===== src/rtl/stage_ex_pkg.sv =====
`default_nettype none
// +----------------------------------------------------------------------------+
// | Module   : stage_ex_pkg                                                    |
// | Purpose  : Shared opcodes, interstage bundle layouts and muldiv types for  |
// |            the execute stage.                                              |
// | Revision : 1.0 - initial release                                           |
// +----------------------------------------------------------------------------+
package stage_ex_pkg;

  // ALU operation codes carried in id2ex.alu_opt
  localparam logic [4:0] ALU_OPT_DISABLE = 5'd0;
  localparam logic [4:0] ALU_OPT_ADDU    = 5'd1;
  localparam logic [4:0] ALU_OPT_SUBU    = 5'd2;
  localparam logic [4:0] ALU_OPT_AND     = 5'd3;
  localparam logic [4:0] ALU_OPT_OR      = 5'd4;
  localparam logic [4:0] ALU_OPT_XOR     = 5'd5;
  localparam logic [4:0] ALU_OPT_NOR     = 5'd6;
  localparam logic [4:0] ALU_OPT_SLT     = 5'd7;
  localparam logic [4:0] ALU_OPT_SLTU    = 5'd8;
  localparam logic [4:0] ALU_OPT_SLL     = 5'd9;
  localparam logic [4:0] ALU_OPT_SRL     = 5'd10;
  localparam logic [4:0] ALU_OPT_SRA     = 5'd11;
  localparam logic [4:0] ALU_OPT_SLLV    = 5'd12;
  localparam logic [4:0] ALU_OPT_SRLV    = 5'd13;
  localparam logic [4:0] ALU_OPT_SRAV    = 5'd14;
  localparam logic [4:0] ALU_OPT_MFHI    = 5'd15;
  localparam logic [4:0] ALU_OPT_MFLO    = 5'd16;
  localparam logic [4:0] ALU_OPT_MTHI    = 5'd17;
  localparam logic [4:0] ALU_OPT_MTLO    = 5'd18;
  localparam logic [4:0] ALU_OPT_MULT    = 5'd19;
  localparam logic [4:0] ALU_OPT_MULTU   = 5'd20;
  localparam logic [4:0] ALU_OPT_DIV     = 5'd21;
  localparam logic [4:0] ALU_OPT_DIVU    = 5'd22;

  // Second operand source
  localparam logic ALU_SRC_REG = 1'b0;
  localparam logic ALU_SRC_IMM = 1'b1;

  // Branch resolution kinds
  localparam logic [1:0] BRANCH_OPT_NONE   = 2'd0;
  localparam logic [1:0] BRANCH_ON_ALU_EQZ = 2'd1;

  // Memory access kinds, passed through to MEM untouched
  localparam logic [2:0] MEM_OPT_NONE = 3'd0;
  localparam logic [2:0] MEM_OPT_LW   = 3'd1;
  localparam logic [2:0] MEM_OPT_SW   = 3'd2;
  localparam logic [2:0] MEM_OPT_LB   = 3'd3;
  localparam logic [2:0] MEM_OPT_SB   = 3'd4;

  // Writeback source select
  localparam logic WB_SRC_ALU = 1'b0;
  localparam logic WB_SRC_MEM = 1'b1;

  // ID->EX bundle, MSB first
  typedef struct packed {
    logic [4:0]  alu_opt;
    logic        alu_src;
    logic [15:0] alu_sa_imm;
    logic [31:0] reg1_data;
    logic [31:0] reg2_data;
    logic [1:0]  branch_opt;
    logic [31:0] branch_dest;
    logic        wb_src;
    logic [4:0]  wb_reg_addr;
    logic [2:0]  mem_opt;
  } id2ex_t;

  // EX->MEM bundle, MSB first
  typedef struct packed {
    logic [31:0] alu_result;
    logic [31:0] mem_wdata;
    logic [2:0]  mem_opt;
    logic        wb_src;
    logic [4:0]  wb_reg_addr;
  } ex2mem_t;

  localparam int ID2EX_WIRE_WIDTH  = $bits(id2ex_t);
  localparam int EX2MEM_WIRE_WIDTH = $bits(ex2mem_t);

  // Multiply/divide unit operation and state
  typedef enum logic [1:0] {
    MD_OP_MULT  = 2'd0,
    MD_OP_MULTU = 2'd1,
    MD_OP_DIV   = 2'd2,
    MD_OP_DIVU  = 2'd3
  } md_op_e;

  typedef enum logic [0:0] {
    MD_IDLE = 1'b0,
    MD_RUN  = 1'b1
  } md_state_e;

  // True for the ops that occupy the iterative multiply/divide unit
  function automatic logic is_muldiv(input logic [4:0] opt);
    return (opt == ALU_OPT_MULT) || (opt == ALU_OPT_MULTU) ||
           (opt == ALU_OPT_DIV)  || (opt == ALU_OPT_DIVU);
  endfunction

endpackage
`default_nettype wire


===== src/rtl/stage_ex_muldiv_unit.sv =====
`default_nettype none
// +----------------------------------------------------------------------------+
// | Module   : stage_ex_muldiv_unit                                            |
// | Purpose  : Iterative radix-2 multiply / restoring divide with HI/LO regs.  |
// |            Signed ops run on magnitudes and fix up signs on the last step. |
// | Revision : 1.0 - initial release                                           |
// +----------------------------------------------------------------------------+
module stage_ex_muldiv_unit
  import stage_ex_pkg::*;
#(
  parameter int          MULDIV_ITER = 32,
  parameter logic [31:0] DIV0_QUOT   = 32'hFFFF_FFFF,
  parameter logic [31:0] HILO_RST    = 32'h0
) (
  input  logic        clk,
  input  logic        rst,
  input  logic        start,
  input  md_op_e      op,
  input  logic [31:0] a,
  input  logic [31:0] b,
  input  logic        mthi_we,
  input  logic        mtlo_we,
  input  logic [31:0] wdata,
  output logic        busy,
  output logic [31:0] hi,
  output logic [31:0] lo
);

  localparam int             CNT_W    = (MULDIV_ITER > 1) ? $clog2(MULDIV_ITER) : 1;
  localparam logic [CNT_W-1:0] CNT_LAST = CNT_W'(MULDIV_ITER - 1);

  md_state_e        state;
  logic [CNT_W-1:0] cnt;
  logic [63:0]      acc;        // mul: {partial, multiplier}; div: {remainder, quotient}
  logic [31:0]      opnd;       // multiplicand or divisor magnitude
  logic [31:0]      dividend;   // raw dividend, returned in HI on divide-by-zero
  logic             is_div;
  logic             neg_res;
  logic             neg_rem;
  logic             div0;

  logic        op_signed;
  logic        a_neg;
  logic        b_neg;
  logic [31:0] a_mag;
  logic [31:0] b_mag;

  logic [32:0] mul_sum;
  logic [63:0] mul_next;
  logic [32:0] div_top;
  logic        div_ge;
  logic [31:0] div_sub;
  logic [63:0] div_next;
  logic [63:0] step_next;
  logic [63:0] prod_fix;
  logic [31:0] quot_fix;
  logic [31:0] rem_fix;

  assign busy = (state == MD_RUN);

  // Operand magnitudes and sign info captured on accept
  always_comb begin
    op_signed = (op == MD_OP_MULT) || (op == MD_OP_DIV);
    a_neg     = op_signed & a[31];
    b_neg     = op_signed & b[31];
    a_mag     = a_neg ? (~a + 32'd1) : a;
    b_mag     = b_neg ? (~b + 32'd1) : b;
  end

  // One shift-add or restoring-subtract step, plus sign fix-up of its result
  always_comb begin
    mul_sum   = {1'b0, acc[63:32]} + (acc[0] ? {1'b0, opnd} : 33'd0);
    mul_next  = {mul_sum, acc[31:1]};
    div_top   = acc[63:31];
    div_ge    = (div_top >= {1'b0, opnd});
    div_sub   = div_top[31:0] - opnd;
    div_next  = {(div_ge ? div_sub : div_top[31:0]), acc[30:0], div_ge};
    step_next = is_div ? div_next : mul_next;
    prod_fix  = neg_res ? (~step_next + 64'd1) : step_next;
    quot_fix  = neg_res ? (~step_next[31:0] + 32'd1) : step_next[31:0];
    rem_fix   = neg_rem ? (~step_next[63:32] + 32'd1) : step_next[63:32];
  end

  // Muldiv FSM, iteration datapath and HI/LO registers
  always_ff @(posedge clk or negedge rst) begin
    if (!rst) begin
      state    <= MD_IDLE;
      cnt      <= '0;
      acc      <= '0;
      opnd     <= '0;
      dividend <= '0;
      is_div   <= 1'b0;
      neg_res  <= 1'b0;
      neg_rem  <= 1'b0;
      div0     <= 1'b0;
      hi       <= HILO_RST;
      lo       <= HILO_RST;
    end else begin
      case (state)
        MD_IDLE: begin
          if (start) begin
            state    <= MD_RUN;
            cnt      <= '0;
            acc      <= {32'd0, a_mag};
            opnd     <= b_mag;
            dividend <= a;
            is_div   <= (op == MD_OP_DIV) || (op == MD_OP_DIVU);
            neg_res  <= a_neg ^ b_neg;
            neg_rem  <= a_neg;
            div0     <= (b == 32'd0);
          end else begin
            if (mthi_we) hi <= wdata;
            if (mtlo_we) lo <= wdata;
          end
        end
        MD_RUN: begin
          acc <= step_next;
          cnt <= cnt + CNT_W'(1);
          if (cnt == CNT_LAST) begin
            state <= MD_IDLE;
            if (!is_div) begin
              hi <= prod_fix[63:32];
              lo <= prod_fix[31:0];
            end else if (div0) begin
              hi <= dividend;
              lo <= DIV0_QUOT;
            end else begin
              hi <= rem_fix;
              lo <= quot_fix;
            end
          end
        end
        default: state <= MD_IDLE;
      endcase
    end
  end

endmodule
`default_nettype wire


===== src/rtl/stage_ex.sv =====
`default_nettype none
// +----------------------------------------------------------------------------+
// | Module   : stage_ex                                                        |
// | Purpose  : Execute stage: single-cycle ALU, branch resolution, MEM/WB      |
// |            pass-through, and front-end stall while mul/div iterates.       |
// | Revision : 1.0 - initial release                                           |
// +----------------------------------------------------------------------------+
module stage_ex
  import stage_ex_pkg::*;
#(
  parameter int          MULDIV_ITER = 32,
  parameter logic [31:0] DIV0_QUOT   = 32'hFFFF_FFFF,
  parameter logic [31:0] HILO_RST    = 32'h0
) (
  input  logic                         clk,
  input  logic                         rst,
  input  logic [ID2EX_WIRE_WIDTH-1:0]  interstage_id2ex,
  output logic                         stall_req,
  output logic                         branch_taken,
  output logic [31:0]                  branch_dest,
  output logic [EX2MEM_WIRE_WIDTH-1:0] interstage_ex2mem
);

  id2ex_t      id;
  ex2mem_t     ex2mem_q;
  logic        md_busy;
  logic        md_start;
  md_op_e      md_op;
  logic [31:0] hi;
  logic [31:0] lo;
  logic        accept;
  logic        bubble;
  logic        no_wb;
  logic [31:0] op2;
  logic [4:0]  shamt;
  logic [31:0] alu_res;

  assign id                = id2ex_t'(interstage_id2ex);
  assign interstage_ex2mem = ex2mem_q;
  assign stall_req         = md_busy;
  assign accept            = !md_busy;
  assign bubble            = md_busy || (id.alu_opt == ALU_OPT_DISABLE);
  assign md_start          = accept && is_muldiv(id.alu_opt);
  assign no_wb             = is_muldiv(id.alu_opt) ||
                             (id.alu_opt == ALU_OPT_MTHI) || (id.alu_opt == ALU_OPT_MTLO);

  // Map the decoded opcode onto the muldiv unit's op field
  always_comb begin
    md_op = MD_OP_MULT;
    case (id.alu_opt)
      ALU_OPT_MULTU: md_op = MD_OP_MULTU;
      ALU_OPT_DIV:   md_op = MD_OP_DIV;
      ALU_OPT_DIVU:  md_op = MD_OP_DIVU;
      default:       md_op = MD_OP_MULT;
    endcase
  end

  // Operand selection and single-cycle ALU
  always_comb begin
    op2   = (id.alu_src == ALU_SRC_REG) ? id.reg2_data
                                        : {{16{id.alu_sa_imm[15]}}, id.alu_sa_imm};
    shamt = ((id.alu_opt == ALU_OPT_SLLV) || (id.alu_opt == ALU_OPT_SRLV) ||
             (id.alu_opt == ALU_OPT_SRAV)) ? id.reg1_data[4:0] : id.alu_sa_imm[4:0];
    alu_res = 32'd0;
    case (id.alu_opt)
      ALU_OPT_ADDU:                alu_res = id.reg1_data + op2;
      ALU_OPT_SUBU:                alu_res = id.reg1_data - op2;
      ALU_OPT_AND:                 alu_res = id.reg1_data & op2;
      ALU_OPT_OR:                  alu_res = id.reg1_data | op2;
      ALU_OPT_XOR:                 alu_res = id.reg1_data ^ op2;
      ALU_OPT_NOR:                 alu_res = ~(id.reg1_data | op2);
      ALU_OPT_SLT:                 alu_res = {31'd0, ($signed(id.reg1_data) < $signed(op2))};
      ALU_OPT_SLTU:                alu_res = {31'd0, (id.reg1_data < op2)};
      ALU_OPT_SLL, ALU_OPT_SLLV:   alu_res = op2 << shamt;
      ALU_OPT_SRL, ALU_OPT_SRLV:   alu_res = op2 >> shamt;
      ALU_OPT_SRA, ALU_OPT_SRAV:   alu_res = $unsigned($signed(op2) >>> shamt);
      ALU_OPT_MFHI:                alu_res = hi;
      ALU_OPT_MFLO:                alu_res = lo;
      default:                     alu_res = 32'd0;
    endcase
  end

  // Register the EX->MEM bundle and branch resolution
  always_ff @(posedge clk or negedge rst) begin
    if (!rst) begin
      ex2mem_q     <= '0;
      branch_taken <= 1'b0;
      branch_dest  <= 32'd0;
    end else if (bubble) begin
      ex2mem_q     <= '0;
      branch_taken <= 1'b0;
      branch_dest  <= 32'd0;
    end else begin
      ex2mem_q.alu_result  <= alu_res;
      ex2mem_q.mem_wdata   <= id.reg2_data;
      ex2mem_q.mem_opt     <= id.mem_opt;
      ex2mem_q.wb_src      <= id.wb_src;
      ex2mem_q.wb_reg_addr <= no_wb ? 5'd0 : id.wb_reg_addr;
      branch_taken         <= (id.branch_opt == BRANCH_ON_ALU_EQZ) && (alu_res == 32'd0);
      branch_dest          <= id.branch_dest;
    end
  end

  stage_ex_muldiv_unit #(
    .MULDIV_ITER (MULDIV_ITER),
    .DIV0_QUOT   (DIV0_QUOT),
    .HILO_RST    (HILO_RST)
  ) u_muldiv (
    .clk     (clk),
    .rst     (rst),
    .start   (md_start),
    .op      (md_op),
    .a       (id.reg1_data),
    .b       (id.reg2_data),
    .mthi_we (accept && (id.alu_opt == ALU_OPT_MTHI)),
    .mtlo_we (accept && (id.alu_opt == ALU_OPT_MTLO)),
    .wdata   (id.reg1_data),
    .busy    (md_busy),
    .hi      (hi),
    .lo      (lo)
  );

endmodule
`default_nettype wire


===== config.mk =====
export PLATFORM = asap7
export DESIGN_NAME = stage_ex
export DESIGN_NICKNAME = d
export VERILOG_FILES = /design/src/rtl/stage_ex_pkg.sv /design/src/rtl/stage_ex_muldiv_unit.sv /design/src/rtl/stage_ex.sv
export SDC_FILE = /design/constraint.sdc
export NUM_CORES = 2
export LEC_CHECK = 0
export BUFFER_PORTS_ARGS = -buffer_cell BUFx2_ASAP7_75t_R
export CORE_MARGIN = 1.5
export CORE_UTILIZATION = 55
export CORNER = TC
export CTS_CLUSTER_SIZE = 28
export DETAILED_ROUTE_END_ITERATION = 12
export PLACE_DENSITY_LB_ADDON = 0.12
export SLEW_MARGIN = 20
export SYNTH_ARGS = -nofsm -noshare
export SYNTH_HDL_FRONTEND = slang
export SYNTH_SLANG_ARGS = --single-unit

===== constraint.sdc =====
# times in ps, capacitances in fF
create_clock -name clk -period 1070 [get_ports clk]
set_clock_uncertainty 15 [all_clocks]
set_input_delay 214 -clock clk [delete_from_list [all_inputs] [get_ports clk]]
set_output_delay 214 -clock clk [all_outputs]
set_load 2 [all_outputs]

==> results.toml <==
[status]
outcome = "completed"

[placement]
placed_cells = 5126
pre_cts_ws_ps = 121.3
placed_cell_area_um2 = 567.5
port_buffers = 237
hpwl_mm = 14.91
gp_congestion = 0.7033

[pwr]
peakVddDrop_uv = 2955
power.share.clock_pct = 7.1
power_mw = 4.066
p_leak_nw = 428.0
seqPwrFrac_pct = 17.0
power.switching_mw = 1.953
power.density_mw_per_mm2 = 7024
switching_share_pct = 48.03
intPower_mw = 2.113
p_comb_share_pct = 75.9

[floorplanning]
die-area_mm2 = 0.001200
die_w_um = 34.63
initial_core_util_pct = 55.63
rows = 116
die_y_um = 34.63
core_um2 = 989.4
ioPinCount = 238

[sta]
whs_ps = 40.90
finalHoldViolCount = 0
fin_crit_sh_pct = 87.40
tns_ps = 0
relSlewSlack_pct = 25.78
post-route-min-period_ps = 935.2
fmax_mhz = 1069
tightest_slew_ps = 237.5
finalMaxSlewViolations = 0
rsz0062_at_grt = "no"
setup_slack_ps = 134.8
setup_viol = 0

[clock_tree]
cts_repair_resize_count = 0
cts_buffer_depth = 3
post-cts-setup-buffers = 0
htree_levels = 1
clk_latency_ps = 102
cts_inserted_buffers = 21
postCtsHoldBufs = 0
ctsRootBufferMaster = "BUFx8"
clk_pin_slew_ps = 18
cts_tree = "built"
cts_sinks = 308

[synth]
async_flop_share_pct = 100.0
synth_comb_area_leader = "compound AO/OA/AOI/OAI gates"
syn_inst = 4615
synth_cell_types = 42
netlist.area_leader.share_pct = 21.21
synth_area_per_cell_um2 = 0.1193
synthSimpleGateAreaFrac_pct = 27.06
netlist_top_cells_count = "AO21x1 (529), AND2x2 (380), BUFx2 (377), INVx1 (341), DFFASRHQNx1 (308)"
synth_area_leaders = "DFFASRHQNx1 (21%), AO21x1 (8.4%), XNOR2x2 (7.7%)"
synth_warnings = 1
synth_most_common_cell = "AO21x1"
synth-seq-cells = 308
synth_xor_area_share_pct = 8.566
ys_seq_area_share_pct = 21.21
synth_fa_ha_area_share_pct = 2.437
synth_ff_type = "DFFASRHQNx1"
synth_top_area_cell = "DFFASRHQNx1"
synth_compound_area_share_pct = 32.97
netlist_area_um2 = 550.4

[setup_path]
startpoint_type = "register"
path_class = "register to register"
slowest_stage = "OR3x1"
worstPathArrival_ps = 1005
ff2ff_setup_slack_ps = 135
slowest_delay_ps = 108
r2r.worst_path.cells = 16
crit_path_start = "u_muldiv.acc[43]"
r2r_end = "u_muldiv.hi[29]"
crit_end = "u_muldiv.hi[29]"
crit_buf_inv = 2
end_kind = "register"
r2r_start = "u_muldiv.acc[43]"
worstPathRequired_ps = 1140
path_delay_family = "compound AO/OA/AOI/OAI gates"
cp_cell_sequence = "INVx1 -> AO22x1 -> AO32x1 -> AO221x1 -> AO22x1 -> OR3x1 -> BUFx3 -> AND3x1 -> AOI221x1 -> AND2x2 -> AND5x1 -> NAND2x1 -> OR5x1 -> OA211x2 -> AOI221x1 -> OAI22x1"
critPathMaxFanout = 22
cp.depth = 16

[detailed_routing]
ant_nets = 0
drc = 0
post_drt_wl_per_cell_um = 3.709
wl_m3_mm = 9.200
routed_wl_mm = 19.18
viasPerCell = 9.545
routed-wl-m4_mm = 2.876
drt-m2-wl_mm = 5.600
initialDrtViolationCount = 1579
dr_total_vias = 49357
dr.pass1.iters = 6

[global_routing]
grt_max_degree = 142
grt_pass1_vias = 40855
grt_usage_pct = 18.26
grt-ovfl-total = 0
grt_pass1_wl_mm = 26.63

[layout]
stdcell_count = 5171
drive_gt1_share_pct = 35.96
area_growth_pct = 5.163
stdcell_area_um2 = 578.8
insertedDiodeCount = 0
nets = 5000
final_util_pct = 58.50

[hold_path]
hp-class = "register to register"

[run]
drv_cap = 0
-- registers in the layout, indices dropped and copies added, names as in the netlist --
name	cells
u_muldiv.acc	64
u_muldiv.opnd	32
u_muldiv.is_div	1
u_muldiv.dividend	32
u_muldiv.cnt	5
u_muldiv.busy	1
u_muldiv.neg_res	1
branch_dest	32
interstage_ex2mem	73
u_muldiv.neg_rem	1
u_muldiv.lo	32
u_muldiv.div0	1
branch_taken	1
u_muldiv.hi	32
-- placed cells by master (no fill, tap or decap), drive strengths merged, types with 96 or more instances in the layout --
cell and count:
NAND2 212, BUF 326, OA21 238, OA211 179
AO21 529, INV 350, XNOR2 263, OR2 103
TIEHI 308, MAJ 96, NOR2 185, AND2 380
DFFASRHQN 308, OAI21 113, AND3 260, AOI21 113
OR3 233
-- worst register-to-register path, stage delays in order (launching register included) --
cell and delay [ps]:
DFFASRHQNx1 102, INVx1 67, AO22x1 46, AO32x1 32, AO221x1 56, AO22x1 70
OR3x1 112, BUFx3 75, AND3x1 25, AOI221x1 48, AND2x2 49, AND5x1 64
NAND2x1 22, OR5x1 47, OA211x2 38, AOI221x1 31, OAI22x1 22
-- final cells by class --
type / count / area (um2)
Fill cell: 5839 / 410.6
Sequential cell: 308 / 116.8
Inverter: 341 / 14.97
Multi-Input combinational cell: 3585 / 391.0
Clock inverter: 12 / 2.056
Clock buffer: 26 / 6.896
Tap cell: 291 / 8.486
Timing Repair Buffer: 300 / 25.22
Tie cell: 308 / 13.47
-- metal layers --
layer / part of all wire (%) / GRT usage, % / up-vias
M3: 48 / 37.22 / 4915
M7: 0.41 / 0.6455 / -
M2: 29 / 38.90 / 26988
M1: - / - / 16795
M6: 0.083 / 0.04611 / 12
M4: 15 / 4.877 / 626
M5: 7.3 / 7.931 / 21
-- how the worst min path moves through the flow --
stage	start	to	slack, ps	cells after the start
6_report	u_muldiv.lo[14]	u_muldiv.lo[14]	41	1
5_1_grt	u_muldiv.lo[14]	u_muldiv.lo[14]	42	1
4_1_cts	u_muldiv.lo[14]	u_muldiv.lo[14]	41	1
3_5_place_dp	u_muldiv.lo[14]	u_muldiv.lo[14]	41	1
3_3_place_gp	u_muldiv.lo[14]	u_muldiv.lo[14]	41	1
2_1_floorplan	u_muldiv.lo[0]	u_muldiv.lo[0]	39	1
-- power groups by stage --
stage	clock network [mW]	logic (mW)	registers (mW)
after floorplan	0	2.70	0.584
final	0.289	3.09	0.692
after global routing	0.301	3.16	0.699
after CTS	0.289	3.03	0.687
after detailed placement	0	3.02	0.694
after global placement	0	3.01	0.693
-- logic make-up (layout without fill, tap and decap cells) --
logic type	count (synthesis)	after routing
compound gates	1570	1570
simple gates	1621	1621
flops	308	308
xor+xnor	294	294
fa+ha+maj	100	100
other cells	1	308
buf+inv	721	679
Power figures use the tool's default switching activity.
